<file path="config.mk">
export PLATFORM = asap7
export DESIGN_NAME = csr_access_unit
export DESIGN_NICKNAME = d
export VERILOG_FILES = /design/src/rtl/csr_access_unit.sv
export SDC_FILE = /design/constraint.sdc
export NUM_CORES = 1
export LEC_CHECK = 0
export ABC_AREA = 0
export BUFFER_PORTS_ARGS = -buffer_cell BUFx2_ASAP7_75t_R
export CELL_PAD_IN_SITES_DETAIL_PLACEMENT = 0
export CELL_PAD_IN_SITES_GLOBAL_PLACEMENT = 1
export CORE_ASPECT_RATIO = 0.7
export CORE_MARGIN = 1
export CORE_UTILIZATION = 44
export CORNER = BC
export CTS_CLUSTER_SIZE = 40
export DETAILED_ROUTE_END_ITERATION = 6
export GPL_ROUTABILITY_DRIVEN = 0
export GPL_TIMING_DRIVEN = 0
export HOLD_SLACK_MARGIN = 10.0
export PLACE_DENSITY = 0.94
export SLEW_MARGIN = 20
export SYNTH_ARGS = -nofsm -noshare
export SYNTH_HDL_FRONTEND = slang
export SYNTH_SLANG_ARGS = --single-unit
export TNS_END_PERCENT = 100
</file>
<file path="constraint.sdc">
# times in ps, capacitances in fF
create_clock -name clk -period 290 [get_ports clk]
set_input_delay 58 -clock clk [delete_from_list [all_inputs] [get_ports clk]]
set_output_delay 58 -clock clk [all_outputs]
set_load 0.5 [all_outputs]
</file>
<file path="src/rtl/csr_access_unit.sv">
// Zicsr read-modify-write initiator between execute and the machine-mode CSR file.
// Latency: response 3 cycles after accept when a write happens, 2 cycles otherwise.
// Backpressure: one request in flight; req_ready low until the response handshake completes.
module csr_access_unit #(
   parameter int XLEN = 32
) (
   input  logic            clk,
   input  logic            rstl,
   input  logic            req_valid,
   output logic            req_ready,
   input  logic [2:0]      req_funct3,
   input  logic [11:0]     req_csr,
   input  logic [4:0]      req_rs1,
   input  logic [XLEN-1:0] req_rs1_val,
   input  logic [4:0]      req_rd,
   output logic            resp_valid,
   input  logic            resp_ready,
   output logic [XLEN-1:0] resp_data,
   output logic [4:0]      resp_rd,
   output logic            resp_rd_we,
   output logic            resp_illegal,
   output logic [11:0]     csr_addr,
   output logic            csr_w,
   output logic [XLEN-1:0] csr_din,
   input  logic [XLEN-1:0] csr_dout
);

   typedef enum logic [1:0] {
      IDLE  = 2'd0,
      READ  = 2'd1,
      WRITE = 2'd2,
      RESP  = 2'd3
   } state_t;

   state_t state;
   state_t state_nxt;

   // Latched request context: operation kind (funct3[1:0]), operand, and pre-decoded flags.
   logic [1:0]      kind;
   logic [XLEN-1:0] operand;
   logic            write_needed;
   logic            illegal;

   // Decode of the incoming request, used only at the accept edge.
   logic            acc_write_needed;
   logic            acc_illegal;
   logic [XLEN-1:0] acc_operand;

   logic [XLEN-1:0] new_val;

   // Decode the offered request: immediate forms use the zero-extended rs1 field as operand.
   always_comb begin
      acc_write_needed = (req_funct3[1:0] == 2'b01) || (req_rs1 != 5'd0);
      acc_illegal      = (req_funct3[1:0] == 2'b00) ||
                         (acc_write_needed && (req_csr[11:10] == 2'b11));
      acc_operand      = req_funct3[2] ? {{(XLEN-5){1'b0}}, req_rs1} : req_rs1_val;
   end

   // Compute the replacement value from the CSR contents read this cycle.
   always_comb begin
      case (kind)
         2'b01:   new_val = operand;
         2'b10:   new_val = csr_dout | operand;
         2'b11:   new_val = csr_dout & ~operand;
         default: new_val = operand;
      endcase
   end

   // State register with synchronous active-low reset.
   always_ff @(posedge clk) begin
      if (!rstl) begin
         state <= IDLE;
      end else begin
         state <= state_nxt;
      end
   end

   // Next-state logic: read always happens, write only when needed and legal.
   always_comb begin
      state_nxt = state;
      case (state)
         IDLE:    if (req_valid) state_nxt = READ;
         READ:    state_nxt = (write_needed && !illegal) ? WRITE : RESP;
         WRITE:   state_nxt = RESP;
         RESP:    if (resp_ready) state_nxt = IDLE;
         default: state_nxt = IDLE;
      endcase
   end

   // Handshake and write strobe; gated by rstl so a reset cycle in WRITE never writes.
   always_comb begin
      req_ready  = rstl && (state == IDLE);
      csr_w      = rstl && (state == WRITE);
      resp_valid = rstl && (state == RESP);
   end

   // Datapath: latch the request at accept, capture the old value and new value in READ.
   always_ff @(posedge clk) begin
      if (!rstl) begin
         kind         <= 2'b00;
         operand      <= '0;
         write_needed <= 1'b0;
         illegal      <= 1'b0;
         csr_addr     <= '0;
         csr_din      <= '0;
         resp_data    <= '0;
         resp_rd      <= '0;
         resp_rd_we   <= 1'b0;
         resp_illegal <= 1'b0;
      end else begin
         case (state)
            IDLE: begin
               if (req_valid) begin
                  kind         <= req_funct3[1:0];
                  operand      <= acc_operand;
                  write_needed <= acc_write_needed;
                  illegal      <= acc_illegal;
                  csr_addr     <= req_csr;
                  resp_rd      <= req_rd;
               end
            end
            READ: begin
               resp_data    <= illegal ? '0 : csr_dout;
               resp_illegal <= illegal;
               resp_rd_we   <= !illegal && (resp_rd != 5'd0);
               if (write_needed && !illegal) begin
                  csr_din <= new_val;
               end
            end
            default: begin
            end
         endcase
      end
   end

endmodule

</file>
### After elaboration in Yosys (flattened, before gate mapping)

Cells that the tools add are included.

* register bits after elaboration: 121
* word-level logic and storage cells: 46
* bits of input ports: 93

* multiplexer cells: 7
* reductions and logical operators: 16
* equal/unequal tests: 9
* bitwise logic cells: 3

Operators by type and width (count)
* 2-to-1 mux 32 bit: 2
* one-hot mux 32 bit (2 select lines): 1
* bitwise AND 32 bit: 1
* NOT 32 bit: 1
* bitwise OR 32 bit: 1
* equality test 2 bit (second input constant): 5
* nonzero test 5 bit: 2
* one-hot mux 2 bit (4 select lines): 1
* logical AND 1 bit: 6
* AND reduction 2 bit: 3
* equality test 2 x 1 -> 1 bit (second input constant): 2
* logical NOT 2 bit: 2
* 2-to-1 mux 2 bit: 2
* != test 2 bit (second input constant): 2
* logical OR 1 bit: 2
* logical NOT 1 bit: 1
* 2-to-1 mux 1 bit: 1

### Longest topological paths before layout

Gate-level depths: netlist (run 1).

* depth after elaboration: 4
* mapped depth: 6
* mapped depth without buffers: 4

### Worst setup path after synthesis (run 1)

Ideal clock, no wire load.

* kind: input-to-output
* start point: input port rstl
* end point: output port csr_w
* buffers on the path: 2
* stages on the path: 3
* arrival: 116.4 ps
* path slack: 115.6 ps
* cells stage by stage: BUFx2 > BUFx2 > AND3x1

* longest elaborated chain between the ends: 1

Ends and longest elaborated chain
* start, declared: RTL line 8 `input logic rstl,`
* logical AND 1 bit: RTL line 93 `csr_w = rstl && (state == WRITE);`
* end, declared: RTL line 23 `output logic csr_w,`

Every way passes these cells.

### Worst setup path after layout (run 1)

* start point: register state[0]
* end point: output port resp_valid

* longest elaborated chain between the ends: 2

Ends and longest elaborated chain
* start, declared: RTL line 35 `state_t state;`
* start signal, assigned: RTL line 74 `state <= state_nxt;`
* equality test 2 bit: RTL line 94 `resp_valid = rstl && (state == RESP);`
* logical AND 1 bit: RTL line 94
* end, declared: RTL line 16 `output logic resp_valid,`

Every way passes these cells.

==> results.yml, run 1 <==
min_path:
  hold_end: "resp_rd[2]"
  min-delay-path-class: "in2reg"
  hold_path.startpoint: "req_rd[2]"
  worst_hold_path.num_cells: 2
setup_path:
  cpMaxStageDelayCell: "DFFHQNx1"
  reg2reg_to: "resp_data[24]"
  timing.reg2reg.setup_slack_ps: 104
  crit_buf_inv: 2
  critical_path.reg2reg.startpoint: "state[0]"
  worstRegToRegCells: 6
  cp.arrival_ps: 165
  timing.critical_path.required_ps: 232
  worstSetupStartpointType: "flop"
  path_cells: "INVx2 > AND3x1 > BUFx2"
  worst_path_dominant_cell_family: "flip-flops"
  cpPeakStageDelay_ps: 52
  setup.worst_path.class: "reg2out"
  timing.critical_path.fanout_max: 7
  critical_path_capture_point_type: "output pin"
cts:
  cts_resized: 0
  cts_max_path_buffers: 2
  cts_sinks: 121
  postCtsSetupRepairBufs: 0
  hold_buffers: 0
  clkLatencyLatePin_ps: 61
  htree_levels: 4
  cts_tree: "built"
  root_buffer: "BUFx4"
  worst_setup_hold_path_clk_slew_ps: 12
  tritoncts.num_buffers: 17
power:
  netSwitchingFraction: 0.246
  p_seq_frac: 0.382
  power_frac_clock: 0.460
  cell_int_power_mw: 1.41
  p_per_area_nw_per_um2: 18400
  net-switching-power_mw: 0.461
  power.leakage_nw: 65.6
  comb_power_share: 0.158
  peakVddDrop_mv: 8.63
yosys:
  syn_nets: 750
  synth-adder-area-share: 0
  synthesis.area_um2: 80.4
  synth.distinct_cells: 26
  synth_xor_area_frac: 0
  main_combinational_cell_family_by_area_after_synthesis: "compound AO/OA/AOI/OAI gates"
  number_of_register_bits_inferred_by_synthesis: 121
  synth-warning-count: 1
  synth_simple_gate_area_frac: 0.219
  synth.yosys.seq_area_share: 0.439
  synth_compound_gate_area_share: 0.222
  syn-instance-count: 657
  post_syn_area_per_cell_um2: 0.122
drt:
  detail_route.wirelength_mm: 1.99
  routedLengthm2_um: 785
  route.detailed.drc: 0
  drtPass1Iterations: 4
  dr_wl_m3_um: 818
  avgViaCountPerCell: 6.62
  detailedRoute.firstIterationViolations: 117
  final_antenna_net_count: 0
  amount_of_wire_on_m4_after_detailed_routing_um: 294
  drt-wirelength-per-cell_um: 2.09
  via_count: 6287
cells_and_area:
  fin_nets: 947
  final_common_cell: "BUFx2"
  inserted_diodes: 0
  fraction_of_layout_cells_with_a_size_suffix_above_1: 0.441
  layout_area_growth_over_synthesis_pct: 26.9
  layout_common_cells: "BUFx2, DFFHQNx1, INVx1, AND3x1, OA21x2"
  postLayoutCoreUtil: 0.573
global_routing:
  grt_first_pass_wirelength_mm: 3.04
  overflow: 0
  grt_usage: 0.101
  vias_in_the_first_global_route: 5848
  grt_start_max_net_pins: 17
floorplanning:
  num_rows: 41
  die_h_um: 13.3
  num_io_pins: 179
  initial_core_util: 0.451
  core_area_um2: 178
  floorplan.die_area_um2: 242
  floorplan.die.width_um: 18.2
sta:
  layout_min_cycle_time_ps: 223
  fin_skew_ps: 3.19
  worst-slew-pin-transition_ps: 54.0
  rsz0062_at_grt: "no"
  fin_tns_setup_ps: 0
  timing.final.setup_violations: 0
  layout_worst_path_cycle_share: 0.768
  timing.final.hold_violations: 0
  relSlewSlack: 0.831
  maxClockFrequency_mhz: 4490
  slew_violations: 0
job:
  max_cap_viol_count: 0
placement:
  place_hpwl_mm: 1.49
  placement.io_buffers: 178
status:
  outcome: "completed"
[cell usage after synthesis]
master,instances,area share
AND2x2,6,0.0065
AND2x4,1,0.0018
AND3x1,66,0.072
AND5x1,1,0.0015
AO21x1,9,0.0098
AO32x1,29,0.042
AO32x2,2,0.0033
BUFx2,34,0.031
BUFx3,11,0.012
BUFx4f,1,0.0015
BUFx6f,4,0.0073
DFFHQNx1,121,0.44
INVx1,120,0.065
INVx2,2,0.0015
INVx4,1,0.0011
NAND2x1,8,0.0087
NOR2x1,63,0.069
OA211x2,26,0.038
OA21x2,64,0.081
OA22x2,1,0.0018
OAI21x1,32,0.046
OR2x2,17,0.018
OR3x1,35,0.038
OR3x2,1,0.0013
OR4x1,1,0.0013
OR4x2,1,0.0015
[cell families (layout without fill, tap and decap cells)]
group,after synthesis,in the layout
AND/OR/NAND/NOR,200,200
flip-flops,121,121
AO/OA/AOI/OAI,163,163
buffers and inverters,173,383
[metrics by stage]
step	std cells	instance area, um^2	total power [mW]	hold WS (ps)	setup slack, ps
2_1_floorplan	657	80.4	0.940	42.7	116
3_3_place_gp	917	95.8	1.03	43.1	75.8
3_5_place_dp	917	95.8	1.03	43.3	75.0
4_1_cts	949	102	1.88	15.9	66.4
5_1_grt	949	102	1.92	13.4	61.0
6_report	949	102	1.87	16.8	67.2
[layer usage]
layer / GRT usage / vias up / part of all wire
M1: - / 2564 / -
M2: 0.239 / 3180 / 0.40
M3: 0.173 / 438 / 0.41
M4: 0.0551 / 105 / 0.15
M5: 0.0331 / 0 / 0.044
M6: 0 / 0 / 0
M7: 0 / - / 0
[power groups by stage]
stage,combinational [mW],clock (mW),sequential [mW]
4_1_cts,0.299,0.868,0.716
6_report,0.297,0.862,0.716
3_3_place_gp,0.296,0,0.734
5_1_grt,0.313,0.890,0.718
3_5_place_dp,0.298,0,0.734
2_1_floorplan,0.209,0,0.731
[flip-flops by register name, summed over array words and instances (netlist names), 2 cells and up]
name / cells
state: 2
resp_rd: 5
csr_addr: 12
kind: 2
operand: 32
csr_din: 32
resp_data: 32
[how the worst max path moves through the flow]
stage / start / end / slack [ps] / depth (start not counted)
final: state[0] / resp_valid / 67 / 3
after global placement: rstl / req_ready / 76 / 5
after global routing: state[0] / resp_valid / 61 / 3
after detailed placement: rstl / csr_w / 75 / 5
after CTS: state[0] / resp_valid / 66 / 3
after floorplan: rstl / csr_w / 116 / 3
[worst register-to-register path, delay by kind of cell (launching register included)]
kind / cells / stage delay (ps)
buf+inv: 3 / 65
flops: 1 / 52
simple gates: 2 / 44
compound gates: 1 / 15
[layout make-up]
class | instances | area (um^2)
fillers | 954 | 76.1
multi-input cells | 363 | 35.5
flip-flops and latches | 121 | 35.3
repair buffers | 178 | 13.0
clock buffers | 27 | 5.88
inverters | 123 | 5.45
plain buffers | 50 | 4.14
well taps | 82 | 2.39
clock inverters | 5 | 0.423
No activity file was read; power rests on OpenSTA's default activity.
==> run 2: changes to the inputs <==
--- a/config.mk
+++ b/config.mk
@@ -11,14 +11,14 @@
 export CELL_PAD_IN_SITES_GLOBAL_PLACEMENT = 1
 export CORE_ASPECT_RATIO = 0.7
 export CORE_MARGIN = 1
-export CORE_UTILIZATION = 44
+export CORE_UTILIZATION = 41
 export CORNER = BC
 export CTS_CLUSTER_SIZE = 40
 export DETAILED_ROUTE_END_ITERATION = 6
 export GPL_ROUTABILITY_DRIVEN = 0
 export GPL_TIMING_DRIVEN = 0
 export HOLD_SLACK_MARGIN = 10.0
-export PLACE_DENSITY = 0.94
+export PLACE_DENSITY = 0.89
 export SLEW_MARGIN = 20
 export SYNTH_ARGS = -nofsm -noshare
 export SYNTH_HDL_FRONTEND = slang
==> constraint.sdc (replaced) <==
# times in ps, capacitances in fF
create_clock -name clk -period 223 [get_ports clk]
set_input_delay 44.6 -clock clk [delete_from_list [all_inputs] [get_ports clk]]
set_output_delay 44.6 -clock clk [all_outputs]
set_load 0.5 [all_outputs]
==> run 2 against run 1 <==
  * Utilization fell by 2.4 points
  * Critical path depth unchanged
  * Via count up 5.6%
  * Non-clock buffer count up 60
  * Critical path type unchanged
  * Count of clock-buffer cells in the layout decreased by 1
  * Sequential share of layout area shrank 1.4 points
  * Cell area grew 4.1%
  * Setup slack got worse by 54 ps
  * Flip-flop and latch count did not move
==> results.yml, run 2 (synthesized netlist as in run 1, its figures left out) <==
status:
  outcome: "completed"
cts:
  worst_setup_hold_path_clk_slew_ps: 11
  cts_max_path_buffers: 2
  htree_levels: 4
  cts_resized: 0
  root_buffer: "BUFx4"
  hold_buffers: 58
  clkLatencyLatePin_ps: 62
  tritoncts.num_buffers: 17
  cts_sinks: 121
  cts_tree: "built"
  postCtsSetupRepairBufs: 0
setup_path:
  cp.arrival_ps: 166
  critical_path.reg2reg.startpoint: "state[0]"
  cpPeakStageDelay_ps: 53
  worstSetupStartpointType: "flop"
  timing.critical_path.fanout_max: 7
  crit_buf_inv: 2
  timing.critical_path.required_ps: 178
  setup.worst_path.class: "reg2out"
  critical_path_capture_point_type: "output pin"
  cpMaxStageDelayCell: "DFFHQNx1"
  worst_path_dominant_cell_family: "flip-flops"
  path_cells: "INVx2 > AND3x1 > BUFx2"
  startpoint_of_the_worst_setup_timing_path: "state[0]"
cells_and_area:
  final_common_cell: "BUFx2"
  layout_common_cells: "BUFx2, DFFHQNx1, INVx1, AND3x1, OA21x2"
  largestRegisters: "csr_din (32), operand (32), resp_data (32)"
  inserted_diodes: 0
  fraction_of_layout_cells_with_a_size_suffix_above_1: 0.476
  layout_area_growth_over_synthesis_pct: 32.2
  layoutNonFillerInstCount: 1012
  fin_nets: 1007
  final_area_um2: 106
  postLayoutCoreUtil: 0.549
drt:
  detail_route.wirelength_mm: 2.03
  drtPass1Iterations: 4
  amount_of_wire_on_m4_after_detailed_routing_um: 247
  routedLengthm2_um: 844
  top_layer: "M5"
  final_antenna_net_count: 0
  route.detailed.drc: 0
  dr_wl_m3_um: 855
  via_count: 6641
  drt-wirelength-per-cell_um: 2.00
  avgViaCountPerCell: 6.56
  detailedRoute.firstIterationViolations: 173
power:
  peakVddDrop_mv: 12.3
  cell_int_power_mw: 1.81
  net-switching-power_mw: 0.607
  power_frac_clock: 0.446
  p_per_area_nw_per_um2: 22800
  netSwitchingFraction: 0.251
  p_total_mw: 2.42
  comb_power_share: 0.169
  p_seq_frac: 0.384
  power.leakage_nw: 67.9
sta:
  layout_min_cycle_time_ps: 210
  timing.final.setup_violations: 0
  maxClockFrequency_mhz: 4760
  worst-slew-pin-transition_ps: 52.8
  relSlewSlack: 0.835
  fin_skew_ps: 4.86
  rsz0062_at_grt: "no"
  layout_worst_path_cycle_share: 0.942
  slew_violations: 0
  timing.final.hold_violations: 0
  fin_tns_setup_ps: 0
floorplanning:
  die_h_um: 13.7
  num_io_pins: 179
  core_area_um2: 194
  initial_core_util: 0.415
  floorplan.die_area_um2: 257
  floorplan.die.width_um: 18.7
  num_rows: 43
min_path:
  min-delay-path-class: "in2reg"
  hold_path.startpoint: "csr_dout[30]"
job:
  max_cap_viol_count: 0
global_routing:
  overflow: 0
  grt_usage: 0.0954
  grt_start_max_net_pins: 17
  vias_in_the_first_global_route: 6183
  grt_first_pass_wirelength_mm: 3.09
placement:
  placement_cell_area_um2: 95.9
  placement.io_buffers: 178
  place_hpwl_mm: 1.49
  place_inst: 921
==> run 2: power groups by stage <==
stage / combinational, mW / clock, mW / sequential, mW
final: 0.410 / 1.08 / 0.931
after global routing: 0.431 / 1.12 / 0.933
after floorplan: 0.272 / 0 / 0.950
after detailed placement: 0.388 / 0 / 0.955
after CTS: 0.411 / 1.09 / 0.932
after global placement: 0.386 / 0 / 0.955
==> run 2: worst paths after layout <==
kind / endpoint / slack [ps] / cells past startpoint
worst max-delay path: resp_valid / 13 / 3
worst min-delay path: resp_data[30] / 11 / 3
worst min register to register: csr_din[13] / 44 / 2
worst max register to register: resp_data[24] / 37 / 6
==> run 2: layer usage <==
layer | vias up | GRT usage
M5 | 0 | 0.0319
M1 | 2683 | -
M7 | - | 0
M4 | 100 | 0.0428
M6 | 0 | 0
M3 | 436 | 0.169
M2 | 3422 | 0.228
==> run 2: final cells by class <==
| class | count | area (um^2) |
|---|---|---|
| sequential | 121 | 35.3 |
| multi-input combinational | 363 | 35.5 |
| tap | 86 | 2.51 |
| fill | 1047 | 87.4 |
| clock inverter | 5 | 0.467 |
| buffer | 50 | 4.14 |
| clock buffer | 26 | 5.57 |
| timing repair buffer | 238 | 17.4 |
| inverter | 123 | 5.45 |
==> run 2: worst min-delay path: cells and delay by family <==
family	cells	cell delay, ps
compound gates	1	15
simple gates	1	11
buf+inv	1	13
==> run 2: through the flow <==
stage,setup WS (ps),hold slack (ps)
floorplan,54.8,42.7
global placement,34.5,43.2
detailed placement,33.6,43.5
CTS,11.5,10.2
global route,4.58,10.1
finish,12.9,11.3
==> run 3: changes to the inputs <==
--- a/config.mk
+++ b/config.mk
@@ -7,6 +7,7 @@
 export LEC_CHECK = 0
 export ABC_AREA = 0
 export BUFFER_PORTS_ARGS = -buffer_cell BUFx2_ASAP7_75t_R
+export CAP_MARGIN = 0
 export CELL_PAD_IN_SITES_DETAIL_PLACEMENT = 0
 export CELL_PAD_IN_SITES_GLOBAL_PLACEMENT = 1
 export CORE_ASPECT_RATIO = 0.7
@@ -19,6 +20,7 @@
 export GPL_TIMING_DRIVEN = 0
 export HOLD_SLACK_MARGIN = 10.0
 export PLACE_DENSITY = 0.89
+export REMOVE_ABC_BUFFERS = 1
 export SLEW_MARGIN = 20
 export SYNTH_ARGS = -nofsm -noshare
 export SYNTH_HDL_FRONTEND = slang
==> run 3 against run 2 <==
  * The flow now finishes with violations (negative setup slack)
  * Setup slack worse by 20 ps
  * Combinational power fell by 8.5%
  * Critical path depth rose by 1
  * Non-clock buffer count fell by 43
  * Critical endpoint is now csr_din[2]
  * Highest routed layer unchanged
==> results.yml, run 3 (synthesized netlist as in run 1, its figures left out) <==
power:
  cell_int_power_mw: 1.82
  p_total_mw: 2.40
  comb_power_share: 0.157
  power_frac_clock: 0.447
  net-switching-power_mw: 0.573
  p_per_area_nw_per_um2: 23100
  peakVddDrop_mv: 13.3
  p_seq_frac: 0.396
  netSwitchingFraction: 0.239
  power.leakage_nw: 66.7
drt:
  detail_route.wirelength_mm: 1.85
  routedLengthm2_um: 771
  amount_of_wire_on_m4_after_detailed_routing_um: 200
  dr_wl_m3_um: 787
  detailedRoute.firstIterationViolations: 92
  drtPass1Iterations: 4
  avgViaCountPerCell: 6.63
  top_layer: "M5"
  final_antenna_net_count: 0
  route.detailed.drc: 0
  via_count: 6416
  drt-wirelength-per-cell_um: 1.91
sta:
  fin_tns_setup_ps: -53.6
  worst-slew-pin-transition_ps: 212
  fin_skew_ps: 2.97
  slew_violations: 0
  rsz0062_at_grt: "no"
  maxClockFrequency_mhz: 4350
  timing.final.hold_violations: 0
  layout_min_cycle_time_ps: 230
  layout_worst_path_cycle_share: 1.03
  finalWorstSetupSlack_ps: -7.00
  hold_slack_ps: 16.2
  relSlewSlack: 0.338
  timing.final.setup_violations: 23
floorplanning:
  die_h_um: 13.7
  num_rows: 43
  core_area_um2: 194
  floorplan.die_area_um2: 257
  floorplan.die.width_um: 18.7
  num_io_pins: 179
  initial_core_util: 0.415
setup_path:
  critical_path_capture_point_type: "flop"
  timing.reg2reg.setup_slack_ps: 9
  timing.critical_path.fanout_max: 94
  worstRegToRegCells: 4
  reg2reg_to: "csr_din[2]"
  worstSetupStartpointType: "primary input"
  critical_path.reg2reg.startpoint: "illegal"
  setup.worst_path.class: "in2reg"
  cp.arrival_ps: 277
  timing.critical_path.required_ps: 270
cts:
  cts_sinks: 121
  worst_setup_hold_path_clk_slew_ps: 11
  tritoncts.num_buffers: 17
  clkLatencyLatePin_ps: 60
  cts_tree: "built"
  cts_max_path_buffers: 2
  root_buffer: "BUFx4"
  htree_levels: 4
job:
  max_cap_viol_count: 0
min_path:
  min-delay-path-class: "in2reg"
  hold_end: "resp_rd[2]"
  worst_hold_path.num_cells: 3
  hold_path.startpoint: "req_rd[2]"
global_routing:
  grt_usage: 0.0874
  vias_in_the_first_global_route: 5912
  grt_first_pass_wirelength_mm: 2.90
  grt_start_max_net_pins: 95
  overflow: 0
cells_and_area:
  layout_common_cells: "BUFx2, INVx1, DFFHQNx1, AND3x1, OA21x2"
  fin_nets: 964
  fraction_of_layout_cells_with_a_size_suffix_above_1: 0.455
  largestRegisters: "csr_din (32), operand (32), resp_data (32)"
  layout_area_growth_over_synthesis_pct: 29.0
  count_of_fill_cells_added_during_filler_insertion: 1005
  final_common_cell: "BUFx2"
  inserted_diodes: 0
status:
  violations: "negative setup slack"
  outcome: "finished with violations"
placement:
  place_hpwl_mm: 1.17
  placement.io_buffers: 178
run 3: changes by cell type in the layout (fill, tap and decap cells not counted), sizes merged:
cell and change:
BUF -41, INV -3
run 3: layout make-up:
cell class | count | area, um^2 | area share
multi-input cells | 363 | 35.6 | 0.344
well taps | 86 | 2.51 | 0.0242
inverters | 123 | 5.45 | 0.0526
clock inverters | 2 | 0.146 | 0.00141
repair buffers | 245 | 18.9 | 0.182
flip-flops and latches | 121 | 35.3 | 0.341
clock buffers | 28 | 5.79 | 0.0558
run 3: what timing repair did:
action / CTS / global route
setup buffers: 1 / 0
endpoints found under the setup margin: 68 / 0
gates resized for setup: 5 / 0
hold buffers: 62 / 0
hold endpoints to repair: 62 / 0
run 3: critical path, cell delays in order:
cell,delay (ps)
BUFx3,57
INVx1,42
NOR2x2,49
AO32x2,36
run 3: layer usage:
metal,GRT usage,vias to the layer above
M7,0,-
M1,-,2596
M6,0,0
M2,0.207,3335
M4,0.0391,115
M3,0.153,370
M5,0.0339,0
run 3: stage by stage:
stage / util / cell area, um^2 / setup slack, ps / instances
3_5_place_dp: 0.480 / 93.0 / -120 / 875
5_1_grt: 0.535 / 104 / 1.91 / 968
4_1_cts: 0.535 / 104 / 10.1 / 968
3_3_place_gp: 0.474 / 91.7 / -120 / 871
6_report: 0.535 / 104 / -7.00 / 968
2_1_floorplan: - / 76.3 / -75.2 / 607
run 3: worst max path at each step:
stage,startpoint,endpoint,cells after the start,slack [ps]
after floorplan,state[0],resp_rd[2],3,-75
after global placement,req_valid,resp_rd[2],4,-120
after detailed placement,rstl,csr_din[2],4,-120
after CTS,illegal,csr_din[2],4,10
after global routing,rstl,csr_din[2],4,2
final,rstl,csr_din[2],4,-7
run 3: power by group through the flow:
stage	clock [mW]	combinational [mW]	sequential, mW
2_1_floorplan	0	0.214	0.977
3_3_place_gp	0	0.330	0.989
3_5_place_dp	0	0.346	0.978
4_1_cts	1.08	0.376	0.951
5_1_grt	1.11	0.395	0.954
6_report	1.07	0.375	0.950
